`src/rtl/multi_pushbutton_processor.sv`:
```
// multi_pushbutton_processor
//   N-channel pushbutton front end. Each channel is synchronised (2 flops),
//   debounced, and classified as a short or long press. Long presses can
//   optionally auto-repeat while the button stays held. After reset every
//   channel is locked out until its button has been seen released, so a
//   button held through reset is ignored until it is let go.
//
// Ports
//   clk_1khz      in   1          1 kHz tick clock, rising edge
//   rst_i         in   1          asynchronous, active-high reset
//   pushbutton_i  in   N_BUTTONS  raw button levels, 1 = pressed
//   held_o        out  N_BUTTONS  debounced button level
//   short_o       out  N_BUTTONS  1-cycle pulse: released before long threshold
//   long_o        out  N_BUTTONS  1-cycle pulse: long threshold / repeat interval
module multi_pushbutton_processor #(
  parameter int unsigned N_BUTTONS     = 2,
  parameter int unsigned DEBOUNCE_MS   = 20,
  parameter int unsigned LONG_PRESS_MS = 2000,
  parameter bit          REPEAT_EN     = 1'b0,
  parameter int unsigned REPEAT_MS     = 250
) (
  input  logic                 clk_1khz,
  input  logic                 rst_i,
  input  logic [N_BUTTONS-1:0] pushbutton_i,
  output logic [N_BUTTONS-1:0] held_o,
  output logic [N_BUTTONS-1:0] short_o,
  output logic [N_BUTTONS-1:0] long_o
);

  localparam int unsigned DW       = $clog2(DEBOUNCE_MS + 1);
  localparam int unsigned HOLD_MAX = (LONG_PRESS_MS > REPEAT_MS) ? LONG_PRESS_MS : REPEAT_MS;
  localparam int unsigned HW       = $clog2(HOLD_MAX + 1);

  localparam logic [DW-1:0] DEB_LAST  = DW'(DEBOUNCE_MS - 1);
  localparam logic [HW-1:0] LONG_LAST = HW'(LONG_PRESS_MS - 1);
  localparam logic [HW-1:0] REP_LAST  = HW'(REPEAT_MS - 1);
  localparam logic [HW-1:0] HOLD_SAT  = HW'(HOLD_MAX);

  typedef enum logic [1:0] {
    ST_IDLE,
    ST_PRESSED,
    ST_LONG
  } state_t;

  logic [N_BUTTONS-1:0] sync1;
  logic [N_BUTTONS-1:0] sync2;

  always_ff @(posedge clk_1khz or posedge rst_i) begin
    if (rst_i) begin
      sync1 <= '0;
      sync2 <= '0;
    end else begin
      sync1 <= pushbutton_i;
      sync2 <= sync1;
    end
  end

  for (genvar g = 0; g < N_BUTTONS; g++) begin : g_ch
    logic          lockout;
    logic [DW-1:0] lock_cnt;
    logic [DW-1:0] deb_cnt;
    logic          held_q;
    logic          rise;
    logic          fall;
    state_t        state_q;
    state_t        state_d;
    logic [HW-1:0] hold_q;
    logic [HW-1:0] hold_d;
    logic [HW-1:0] hold_inc;
    logic          long_hit;
    logic          short_q;
    logic          short_d;
    logic          long_q;
    logic          long_d;

    // Release is judged on both sync flops so the reset value of sync2 cannot
    // masquerade as a released button while a held level is still in flight.
    always_ff @(posedge clk_1khz or posedge rst_i) begin
      if (rst_i) begin
        lockout  <= 1'b1;
        lock_cnt <= '0;
      end else if (lockout) begin
        if (sync1[g] || sync2[g]) begin
          lock_cnt <= '0;
        end else if (lock_cnt == DEB_LAST) begin
          lockout  <= 1'b0;
          lock_cnt <= '0;
        end else begin
          lock_cnt <= lock_cnt + 1'b1;
        end
      end
    end

    // Debounce accept: the edge on which the disagreement counter would reach
    // DEBOUNCE_MS toggles the debounced level.
    always_comb begin
      rise = 1'b0;
      fall = 1'b0;
      if (!lockout && (sync2[g] != held_q) && (deb_cnt == DEB_LAST)) begin
        rise = sync2[g];
        fall = !sync2[g];
      end
    end

    always_ff @(posedge clk_1khz or posedge rst_i) begin
      if (rst_i) begin
        deb_cnt <= '0;
        held_q  <= 1'b0;
      end else begin
        if (lockout || (sync2[g] == held_q) || (deb_cnt == DEB_LAST)) begin
          deb_cnt <= '0;
        end else begin
          deb_cnt <= deb_cnt + 1'b1;
        end
        if (rise) begin
          held_q <= 1'b1;
        end else if (fall) begin
          held_q <= 1'b0;
        end
      end
    end

    assign hold_inc = (hold_q == HOLD_SAT) ? hold_q : hold_q + 1'b1;
    assign long_hit = ((state_q == ST_PRESSED) && (hold_q == LONG_LAST)) ||
                      (REPEAT_EN && (state_q == ST_LONG) && (hold_q == REP_LAST));

    // State register
    always_ff @(posedge clk_1khz or posedge rst_i) begin
      if (rst_i) begin
        state_q <= ST_IDLE;
        hold_q  <= '0;
        short_q <= 1'b0;
        long_q  <= 1'b0;
      end else begin
        state_q <= state_d;
        hold_q  <= hold_d;
        short_q <= short_d;
        long_q  <= long_d;
      end
    end

    // Next state
    always_comb begin
      state_d = state_q;
      case (state_q)
        ST_IDLE:    if (rise) state_d = ST_PRESSED;
        ST_PRESSED: begin
          if (fall) begin
            state_d = ST_IDLE;
          end else if (long_hit) begin
            state_d = ST_LONG;
          end
        end
        ST_LONG:    if (fall) state_d = ST_IDLE;
        default:    state_d = ST_IDLE;
      endcase
    end

    // Outputs and hold counter; a long hit outranks a coincident release.
    always_comb begin
      hold_d  = hold_q;
      short_d = 1'b0;
      long_d  = 1'b0;
      case (state_q)
        ST_IDLE: hold_d = '0;
        ST_PRESSED: begin
          hold_d = hold_inc;
          if (long_hit) begin
            long_d = 1'b1;
            hold_d = '0;
          end else if (fall) begin
            short_d = 1'b1;
          end
        end
        ST_LONG: begin
          hold_d = hold_inc;
          if (long_hit) begin
            long_d = 1'b1;
            hold_d = '0;
          end
        end
        default: hold_d = '0;
      endcase
    end

    assign held_o[g]  = held_q;
    assign short_o[g] = short_q;
    assign long_o[g]  = long_q;
  end

endmodule

```
`config.mk`:
```
export PLATFORM = asap7
export DESIGN_NAME = multi_pushbutton_processor
export DESIGN_NICKNAME = d
export VERILOG_FILES = /design/src/rtl/multi_pushbutton_processor.sv
export SDC_FILE = /design/constraint.sdc
export NUM_CORES = 1
export LEC_CHECK = 0
export ABC_AREA = 1
export CORE_AREA = 1.5 1.5 12.3 12.5
export CORNER = BC
export DETAILED_ROUTE_END_ITERATION = 6
export DIE_AREA = 0 0 13.8 14
export DONT_BUFFER_PORTS = 1
export GPL_TIMING_DRIVEN = 0
export PLACE_DENSITY_LB_ADDON = 0.08
export SETUP_SLACK_MARGIN = 20.0
export SYNTH_ARGS = -nofsm -noshare
export SYNTH_HDL_FRONTEND = slang
export SYNTH_SLANG_ARGS = --single-unit
export TNS_END_PERCENT = 50
```
`constraint.sdc`:
```
# times in ps, capacitances in fF
create_clock -name clk_1khz -period 245 [get_ports clk_1khz]
set_clock_uncertainty 5 [all_clocks]
set_input_delay 24.5 -clock clk_1khz [delete_from_list [all_inputs] [get_ports clk_1khz]]
set_output_delay 24.5 -clock clk_1khz [all_outputs]
set_load 2 [all_outputs]
```
Yosys cells after proc, flatten, opt, wreduce, memory -nomap -nowiden

Cells that the tools add are included.

Register bits: 58
Word-level logic and storage cells: 118
Input bits: 4
Output and inout bits: 6

$add $sub $neg: 6
Equality and inequality tests: 24
Reduce and logical (&&, ||, !) cells: 24
Multiplexer cells: 46

Operators by type and width:

| kind                                                 | number |
|---|---|
| 2-to-1 mux 11 bit                                    | 6 |
| equality test 11 bit (second input constant)         | 4 |
| 2-to-1 mux 5 bit                                     | 6 |
| 2-to-1 mux 1 bit                                     | 24 |
| adder 11 x 1 -> 11 bit (second input constant)       | 2 |
| adder 5 x 1 -> 5 bit (second input constant)         | 4 |
| equality test 5 bit (second input constant)          | 4 |
| 2-to-1 mux 2 bit                                     | 8 |
| != test 3 bit (second input constant)                | 4 |
| case mux 2 bit (3 select lines)                      | 2 |
| != test 2 bit (second input constant)                | 4 |
| logical AND 1 bit                                    | 6 |
| logical OR 1 bit                                     | 6 |
| AND reduction 3 bit                                  | 2 |
| equality test 2 x 1 -> 1 bit (second input constant) | 2 |
| equality test 2 bit (second input constant)          | 2 |
| zero test 1 bit                                      | 4 |
| zero test 2 bit                                      | 2 |
| nonzero test 2 bit                                   | 2 |
| OR reduction 2 bit                                   | 2 |
| equality test 1 bit                                  | 2 |
| != test 1 bit                                        | 2 |

Logic depth before layout (Yosys ltp)

Gate-level depths: netlist (run 1).

Depth in word-level cells: 7
Gate-level depth with buffers: 10
Mapped depth without buffers: 9

Least setup slack after synthesis (run 1)

No wires, ideal clock.

Path kind: reg2reg
Start: register g_ch[0].hold_q[2]
End: register g_ch[0].state_q[1]
Data required time: 225.0 ps
Slack: 59.3 ps
Cell stages (with the launch flop): 9
Arrival time: 165.8 ps
Path buffers: 0
Path through: DFFASRHQNx1 -> NOR2x2 -> NAND2x2 -> NOR2x2 -> AOI21x1 -> NAND2x2 -> NAND2x2 -> NAND2x2 -> NAND2x2

Longest elaborated chain between the ends: 4

Ends and longest elaborated chain:

| item                                 | RTL line | RTL |
|---|---|---|
| from (decl)                          | 67       | `logic [HW-1:0] hold_q;` |
| from (signal assigned)               | 136      | `hold_q <= hold_d;` |
| equality test 11 bit                 | 124      | `assign long_hit = ((state_q == ST_PRESSED) && (hold_q == LONG_LAST)) \|\|` |
| logical AND 1 bit                    | 124      |  |
| != test 3 bit (no source line)       | --       |  |
| AND reduction 3 bit (no source line) | --       |  |
| to (signal assigned)                 | 135      | `state_q <= state_d;` |
| to (decl)                            | 65       | `state_t state_q;` |

No other way between the ends.
A chain may end at the register's enable or synchronous reset.

Worst setup path in the final report (run 1)

Ends and elaborated chain as after synthesis.

==> results_dict.tcl, run 1 <==
set metrics [dict create \
    worst_pin_slew_ps 65.7 \
    rsz0062_at_grt "no" \
    clk_latency_ps 45 \
    reg2reg_from "g_ch[0].hold_q[2]$_DFFE_PP0P_" \
    drv_slew 0 \
    nNetsFinal 402 \
    drt_wl_total_um 658 \
    cpMostUsedCell "NAND2x2" \
    setup_tns_ps 0 \
    yosys_most_used_dff "DFFASRHQNx1" \
    slew_headroom_pct 79.5 \
    path_delay_family "simple AND/OR/NAND/NOR gates" \
    cts_sinks 58 \
    drtAntennaViolNets 0 \
    ioPinCount 10 \
    yosys.area.top_type "DFFASRHQNx1" \
    p_leak_uw 0.0255 \
    status "completed" \
    wl_per_cell_um 1.36 \
    dpl.hpwl_um 480 \
    m3_length_um 322 \
    seq_area_frac_synth_pct 47.7 \
    post-route-min-period_ps 199 \
    hold_path_end "sync1[1]$_DFF_PP0_" \
    worstPathCellList "NOR2x2 > NAND2x2 > NOR2x2 > AOI21x1 > NAND2x2 > NAND2x2 > NAND2x2 > NAND2x2" \
    hold_ws_ps 8.14 \
    initial_core_util_pct 39.7 \
    synth-async-reset-ratio_pct 100 \
    drv_cap 0 \
    startpoint_type "flop" \
    core_um2 116 \
    yosysWarnings 1 \
    min_from "pushbutton_i[1]" \
    worstReg2RegEnd "g_ch[0].state_q[1]$_DFFE_PP0P_" \
    endpoint_kind "flop" \
    critPathMaxFanout 9 \
    cts_tree "built" \
    powerDensity_nw_per_um2 17300 \
    first_global_vias 2612 \
    critPathRequiredTime_ps 272 \
    place.gp.congestion 0.517 \
    crit_type "flop to flop" \
    path_depth 8 \
    cp.arrival_ps 225 \
    area_growth_pct 17.5 \
    nFillCells 624 \
    synth_cells 317 \
    worst-path-buf-inv 0 \
    rrSetupSlack_ps 46 \
    setup_viol 0 \
    insertedDiodeCount 0 \
    grt_pass1_wl_um 1170 \
    ir_worst_vdd_v 0.00727 \
    min_path_type "input pin to flop" \
    avgSynthCellArea_um2 0.145 \
    m2_length_um 284 \
    clock-root-buffer "BUFx4" \
    num_vias 2731 \
    synth.distinct_cells 31 \
    fin_crit_sh_pct 81.1 \
    hold_viol_final 0 \
    cts_buffers 9 \
    final_cell_mix "DFFASRHQNx1 (58), TIEHIx1 (58), INVx1 (51)" \
    synth_top_area_share_pct 47.7 \
    max_freq_mhz 5030 \
    die_width_um 13.8 \
    htree_levels 3 \
    avgViaCountPerCell 5.65 \
    grt_start_max_net_pins 40 \
    critPathSlowestCell "DFFASRHQNx1" \
    cts_max_path_buffers 2 \
    critPathMaxStageDelay_ps 58 \
    drc 0 \
    portBuffers 0 \
    synthTopCellsByArea "DFFASRHQNx1 (48%), INVx1 (4.9%), NAND2x1 (4.7%), AND3x1 (4.4%), NOR2x1 (4.0%)" \
    drtIter0Drc 66 \
    synth_area_um2 46.1 \
    cts.clk_slew.worst_paths_ps 14 \
    die_h_um 14 \
    ys_ff_latch 58 \
    reg2reg_depth 8 \
    min_path_cells 4 \
    wl_m4_um 32 \
    first_pass_iters 3 \
    num_rows 40 \
    drive_gt1_share_pct 29.8 \
    grt_usage_pct 4.56 \
    die-area_um2 193 \
    gr-total-overflow 0 \
]
## through the flow
stage	instance area [um2]	cells	worst slack (ps)	total power [uW]	util, %
2_1_floorplan	48.6	374	59.3	583	-
3_3_place_gp	50.9	454	18.5	610	43.9
3_5_place_dp	51.2	455	46.0	612	44.2
4_1_cts	54.1	482	43.9	948	46.6
5_1_grt	54.1	483	35.6	979	46.6
6_report	54.1	483	46.2	935	46.6
## registers in the layout (all words and copies together), names as in the netlist
name and cells:
g_ch.long_q 2, g_ch.deb_cnt 10, g_ch.lockout 2, g_ch.state_q 4, g_ch.lock_cnt 10, g_ch.hold_q 22, sync2 2, g_ch.held_q 2
sync1 2, g_ch.short_q 2
## tightest hold or removal path: stages
cell	delay, ps
BUFx2	10
BUFx2	12
BUFx2	12
BUFx2	12
## cell usage after synthesis (all sizes together), types with 2 or more instances
cell type / number
NAND2: 37
XOR2: 9
NOR2: 32
OA21: 15
AND2: 19
AND4: 4
BUF: 9
AND3: 26
DFFASRHQN: 58
OAI21: 10
INV: 60
OA211: 2
AO32: 2
NAND3: 6
AOI21: 7
OR5: 5
AO21: 11
## per-layer routing
metal	vias to the layer above	part of all wire [%]	global-route usage (%)
M5	0	2.7	1.99
M2	1550	43	10.4
M7	-	0	0
M4	19	4.9	1.27
M3	64	49	8.73
M6	0	0	0
M1	1098	-	-
## cells by family (layout without fill, tap and decap cells)
logic type / count (synthesis) / in the layout / synth area share (%)
DFF: 58 / 58 / 47.7
other: 1 / 58 / 0.0949
buffers and inverters: 69 / 98 / 7.56
AOI/OAI and AO/OA: 47 / 47 / 10.7
xor gates and xnor gates: 10 / 10 / 3.51
and+or+nand+nor: 132 / 132 / 30.4
## how the worst max path moves through the flow
stage / start / to
3_3_place_gp: rst_i / g_ch[1].lockout$_DFF_PP1_
5_1_grt: g_ch[0].hold_q[2]$_DFFE_PP0P_ / g_ch[0].state_q[1]$_DFFE_PP0P_
6_report: g_ch[0].hold_q[2]$_DFFE_PP0P_ / g_ch[0].state_q[1]$_DFFE_PP0P_
2_1_floorplan: g_ch[0].hold_q[2]$_DFFE_PP0P_ / g_ch[0].state_q[1]$_DFFE_PP0P_
3_5_place_dp: g_ch[0].hold_q[2]$_DFFE_PP0P_ / g_ch[0].state_q[1]$_DFFE_PP0P_
4_1_cts: g_ch[0].hold_q[2]$_DFFE_PP0P_ / g_ch[0].state_q[1]$_DFFE_PP0P_
## where the power goes
part	total [uW]	leakage (uW)	switching (uW)	internal, uW
clock network	329	0.00165	126	203
logic	305	0.0179	193	112
registers	301	0.00599	35.7	266
total	935	0.0255	355	581
## layout make-up
| type | instances | area (um2) | share of cell area (%) |
|---|---|---|---|
| Tie cell | 58 | 2.54 | 4.69 |
| Multi-Input combinational cell | 189 | 20.6 | 38.0 |
| Sequential cell | 58 | 22.0 | 40.6 |
| Timing Repair Buffer | 13 | 1.20 | 2.21 |
| Inverter | 60 | 2.77 | 5.12 |
| Buffer | 9 | 0.729 | 1.35 |
| Clock buffer | 16 | 2.01 | 3.72 |
| Tap cell | 80 | 2.33 | 4.31 |
## timing repair
item	CTS	global route
hold buffers	11	1
gates resized for setup	0	0
setup buffers	0	0
hold endpoints to repair	21	3
No activity file was read; power rests on OpenSTA's default activity.
==> inputs of run 2 (changes only) <==
clock period = 180 ps   (was 245 ps; I/O delays follow)
==> results_dict.tcl, run 2 (synthesized netlist as in run 1, its figures left out) <==
set metrics [dict create \
    status "complete, but fails checks" \
    failed_checks "hold timing" \
    clock-root-buffer "BUFx4" \
    ir_worst_vdd_v 0.00766 \
    gr-total-overflow 0 \
    cts_sinks 58 \
    final_cell_mix "DFFASRHQNx1 (58), TIEHIx1 (58), INVx1 (49)" \
    num_rows 40 \
    hold_ws_ps -2.39 \
    drtAntennaViolNets 0 \
    setup_viol 0 \
    grt_start_max_net_pins 59 \
    fin_crit_sh_pct 96.8 \
    drtIter0Drc 52 \
    first_global_vias 2832 \
    dp_slack_ps -15.5 \
    crit_type "flop to flop" \
    portBuffers 0 \
    crit_start "g_ch[0].hold_q[0]$_DFFE_PP0P_" \
    drc 0 \
    max_freq_mhz 5740 \
    cts_tree "built" \
    cts_max_path_buffers 2 \
    p_total_uw 1310 \
    place.gp.congestion 0.485 \
    die_h_um 14 \
    top_regs "g_ch.hold_q: 22 flops, g_ch.deb_cnt: 10 flops, g_ch.lock_cnt: 10 flops" \
    largest_reg_flops 22 \
    wl_per_cell_um 1.31 \
    rsz0062_at_grt "yes" \
    grt_pass1_wl_um 1220 \
    avgViaCountPerCell 5.54 \
    clk_latency_ps 45 \
    cts.clk_slew.worst_paths_ps 14 \
    drv_slew 0 \
    initial_core_util_pct 39.7 \
    worst_pin_slew_ps 193 \
    hold_viol_final 1 \
    ioPinCount 10 \
    grt_usage_pct 4.73 \
    startpoint_type "flop" \
    core_um2 116 \
    drt_wl_total_um 688 \
    critPathRequiredTime_ps 206 \
    endpoint_kind "flop" \
    powerDensity_nw_per_um2 22600 \
    die-area_um2 193 \
    drive_gt1_share_pct 38.3 \
    min_path_type "input pin to asynchronous set/reset pin" \
    slew_headroom_pct 39.7 \
    die_width_um 13.8 \
    dp_cells 454 \
    cts_buffers 9 \
    cp.arrival_ps 200 \
    final_cells 524 \
    largest_register "g_ch.hold_q" \
    num_vias 2904 \
    htree_levels 3 \
    p_leak_uw 0.0307 \
    post-route-min-period_ps 174 \
    worst_slack_ps 5.75 \
    nNetsFinal 446 \
    first_pass_iters 2 \
    insertedDiodeCount 0 \
    reg2reg_from "g_ch[0].hold_q[0]$_DFFE_PP0P_" \
    area_growth_pct 25.7 \
    dpl.hpwl_um 457 \
    drv_cap 0 \
    critPathMaxFanout 4 \
]
## run 2: cell type report
type / instances / area (um2)
fill: 666 / 58.1
sequential: 58 / 22.0
multi-input combinational: 189 / 21.1
timing repair buffer: 57 / 5.04
inverter: 60 / 2.83
tie: 58 / 2.54
tap: 80 / 2.33
clock buffer: 13 / 1.41
buffer: 9 / 0.729
## run 2: layer usage
layer | wire length (um) | GRT usage [%]
M7 | 0 | 0
M6 | 0 | 0
M5 | 13 | 1.95
M4 | 36 | 1.29
M3 | 340 | 9.26
M2 | 297 | 10.7
## run 2: worst max-delay path, stage by stage (launching register included)
cell and delay, ps:
DFFASRHQNx1 50, NOR2x2 15, NAND2x2 17, NOR2x2 12
NAND2x2 13, NOR2x2 12, NAND2x1 13, AND3x2 21
## run 2: through the flow
step	util (%)	instance area, um2	setup TNS (ps)	hold slack (ps)
CTS	49.8	57.8	0	0.160
global route	49.9	57.9	0	0.840
detailed placement	43.9	50.9	-68.3	3.09
floorplan	-	48.6	-5.25	3.03
global placement	43.9	50.9	-65.1	3.08
finish	49.9	57.9	0	-2.39
## run 2: where the power goes
| part | leakage, uW | internal (uW) | switching (uW) |
|---|---|---|---|
| clock | 0.00108 | 183 | 162 |
| sequential | 0.00599 | 362 | 39.9 |
| combinational | 0.0237 | 261 | 304 |
| total | 0.0307 | 806 | 506 |
## run 2: path summary, 6_finish.rpt
path | slack, ps | cells past startpoint | to
max | 6 | 7 | g_ch[0].hold_q[8]$_DFFE_PP0P_
min | -2 | 1 | sync1[0]$_DFF_PP0_
max reg2reg | 6 | 7 | g_ch[0].hold_q[8]$_DFFE_PP0P_
min reg2reg | 30 | 1 | sync2[0]$_DFF_PP0_
max in group asynchronous | 102 | 1 | g_ch[0].lockout$_DFF_PP1_
min in group clk_1khz | 2 | 4 | sync1[1]$_DFF_PP0_
## run 2: repair_timing
item,in CTS,in global routing
setup buffers,47,2
endpoints found under the hold margin,2,0
gates resized for setup,13,0
hold buffers,8,0
endpoints found under the setup margin,32,34
pin swaps,26,12
==> inputs of run 3 (changes only) <==
clock period = 184 ps   (was 180 ps; I/O delays follow)
==> results_dict.tcl, run 3 (synthesized netlist as in run 1, its figures left out) <==
set metrics [dict create \
    path_depth 9 \
    largest_register "g_ch.hold_q" \
    nNetsFinal 441 \
    top_regs "g_ch.hold_q: 22 flops, g_ch.deb_cnt: 10 flops, g_ch.lock_cnt: 10 flops" \
    avgViaCountPerCell 5.57 \
    powerDensity_nw_per_um2 23600 \
    cp.arrival_ps 202 \
    cpMostUsedCell "NAND2x2" \
    max_freq_mhz 5700 \
    post-route-min-period_ps 175 \
    drv_cap 0 \
    fin_crit_sh_pct 95.3 \
    worst-path-buf-inv 2 \
    reg2reg_from "sync2[0]$_DFF_PP0_" \
    reg2reg_depth 9 \
    startpoint_type "flop" \
    critPathMaxStageDelay_ps 43 \
    core_um2 116 \
    cts_sinks 58 \
    status "complete, but fails checks" \
    grt_usage_pct 4.75 \
    crit_start "sync2[0]$_DFF_PP0_" \
    p_total_uw 1370 \
    drtIter0Drc 46 \
    htree_levels 3 \
    rrSetupSlack_ps 9 \
    insertedDiodeCount 0 \
    die-area_um2 193 \
    ioPinCount 10 \
    portBuffers 0 \
    setup_viol 0 \
    wl_m4_um 23 \
    first_pass_iters 2 \
    gr-total-overflow 0 \
    slew_headroom_pct 39.4 \
    die_width_um 13.8 \
    area_growth_pct 25.7 \
    p_leak_uw 0.0303 \
    crit_path_end "g_ch[0].state_q[1]$_DFFE_PP0P_" \
    drv_slew 0 \
    hold_ws_ps -1.46 \
    critPathMaxFanout 4 \
    m2_length_um 308 \
    dpl.hpwl_um 462 \
    m3_length_um 352 \
    crit_type "flop to flop" \
    cts_tree "built" \
    dp_cells 454 \
    cts_buffers 9 \
    final_cell_mix "DFFASRHQNx1 (58), TIEHIx1 (58), INVx1 (50)" \
    drt_wl_total_um 703 \
    clock-root-buffer "BUFx4" \
    path_delay_family "simple AND/OR/NAND/NOR gates" \
    final_cells 522 \
    initial_core_util_pct 39.7 \
    first_global_vias 2795 \
    nFillCells 655 \
    critPathSlowestCell "DFFASRHQNx1" \
    grt_start_max_net_pins 59 \
    rsz0062_at_grt "yes" \
    largest_reg_flops 22 \
    drive_gt1_share_pct 37.8 \
    drc 0 \
    die_h_um 14 \
    cts_max_path_buffers 2 \
    grt_pass1_wl_um 1220 \
    failed_checks "hold timing" \
    wl_per_cell_um 1.35 \
    hold_viol_final 1 \
    num_vias 2909 \
    place.gp.congestion 0.488 \
    endpoint_kind "flop" \
    cts.clk_slew.worst_paths_ps 15 \
    worst_pin_slew_ps 194 \
    routed.top_layer "M5" \
    ir_worst_vdd_v 0.00902 \
    worstPathCellList "BUFx6f > INVx3 > NAND2x2 > NAND3x2 > NOR2x2 > AO21x2 > NAND2x2 > NAND2x2 > NAND2x2" \
    drtAntennaViolNets 0 \
    worstReg2RegEnd "g_ch[0].state_q[1]$_DFFE_PP0P_" \
    num_rows 40 \
    min_path_type "input pin to asynchronous set/reset pin" \
    critPathRequiredTime_ps 210 \
    clk_latency_ps 45 \
]
## run 3: final cells by class
cell class	count	area [um2]	share of cell area, %
tie	58	2.54	4.38
buffer	9	0.729	1.26
sequential	58	22.0	38.0
clock buffer	16	2.06	3.55
inverter	60	2.78	4.81
timing repair buffer	52	4.52	7.80
multi-input combinational	189	21.0	36.2
tap	80	2.33	4.03
## run 3: routing by layer
layer	vias to the layer above	global-route usage [%]
M5	0	2.06
M1	1176	-
M6	0	0
M4	14	1.11
M3	60	9.14
M7	-	0
M2	1659	11.0
## run 3: how the worst min path moves through the flow
stage	from	end	slack (ps)	cells past startpoint
after global routing	rst_i	g_ch[1].deb_cnt[2]$_DFF_PP0_	4	1
after detailed placement	pushbutton_i[0]	sync1[0]$_DFF_PP0_	3	0
after global placement	pushbutton_i[1]	sync1[1]$_DFF_PP0_	3	0
final	rst_i	g_ch[1].deb_cnt[2]$_DFF_PP0_	-1	1
after CTS	rst_i	g_ch[1].deb_cnt[2]$_DFF_PP0_	3	1
after floorplan	pushbutton_i[0]	sync1[0]$_DFF_PP0_	3	0
## run 3: stage by stage
step / util [%] / hold slack (ps) / setup TNS, ps / setup WS [ps] / area [um2]
2_1_floorplan: - / 3.43 / 0 / 0.614 / 48.6
3_3_place_gp: 43.9 / 3.48 / -27.4 / -10.0 / 50.9
3_5_place_dp: 43.9 / 3.49 / -34.9 / -11.6 / 50.9
4_1_cts: 49.5 / 2.69 / 0 / 8.15 / 57.4
5_1_grt: 49.9 / 3.50 / 0 / 1.44 / 57.9
6_report: 49.9 / -1.46 / 0 / 8.57 / 57.9
## run 3: power breakdown
part | switching, uW | internal (uW)
combinational | 292 | 237
clock | 170 | 275
sequential | 40.7 | 354
total | 503 | 866
## run 3: what timing repair did
item,4_1_cts,5_1_grt
pin swaps,20,9
setup buffers,37,5
hold buffers,10,0
endpoints found under the hold margin,2,0
setup endpoints to repair,29,27
gates resized for setup,6,2
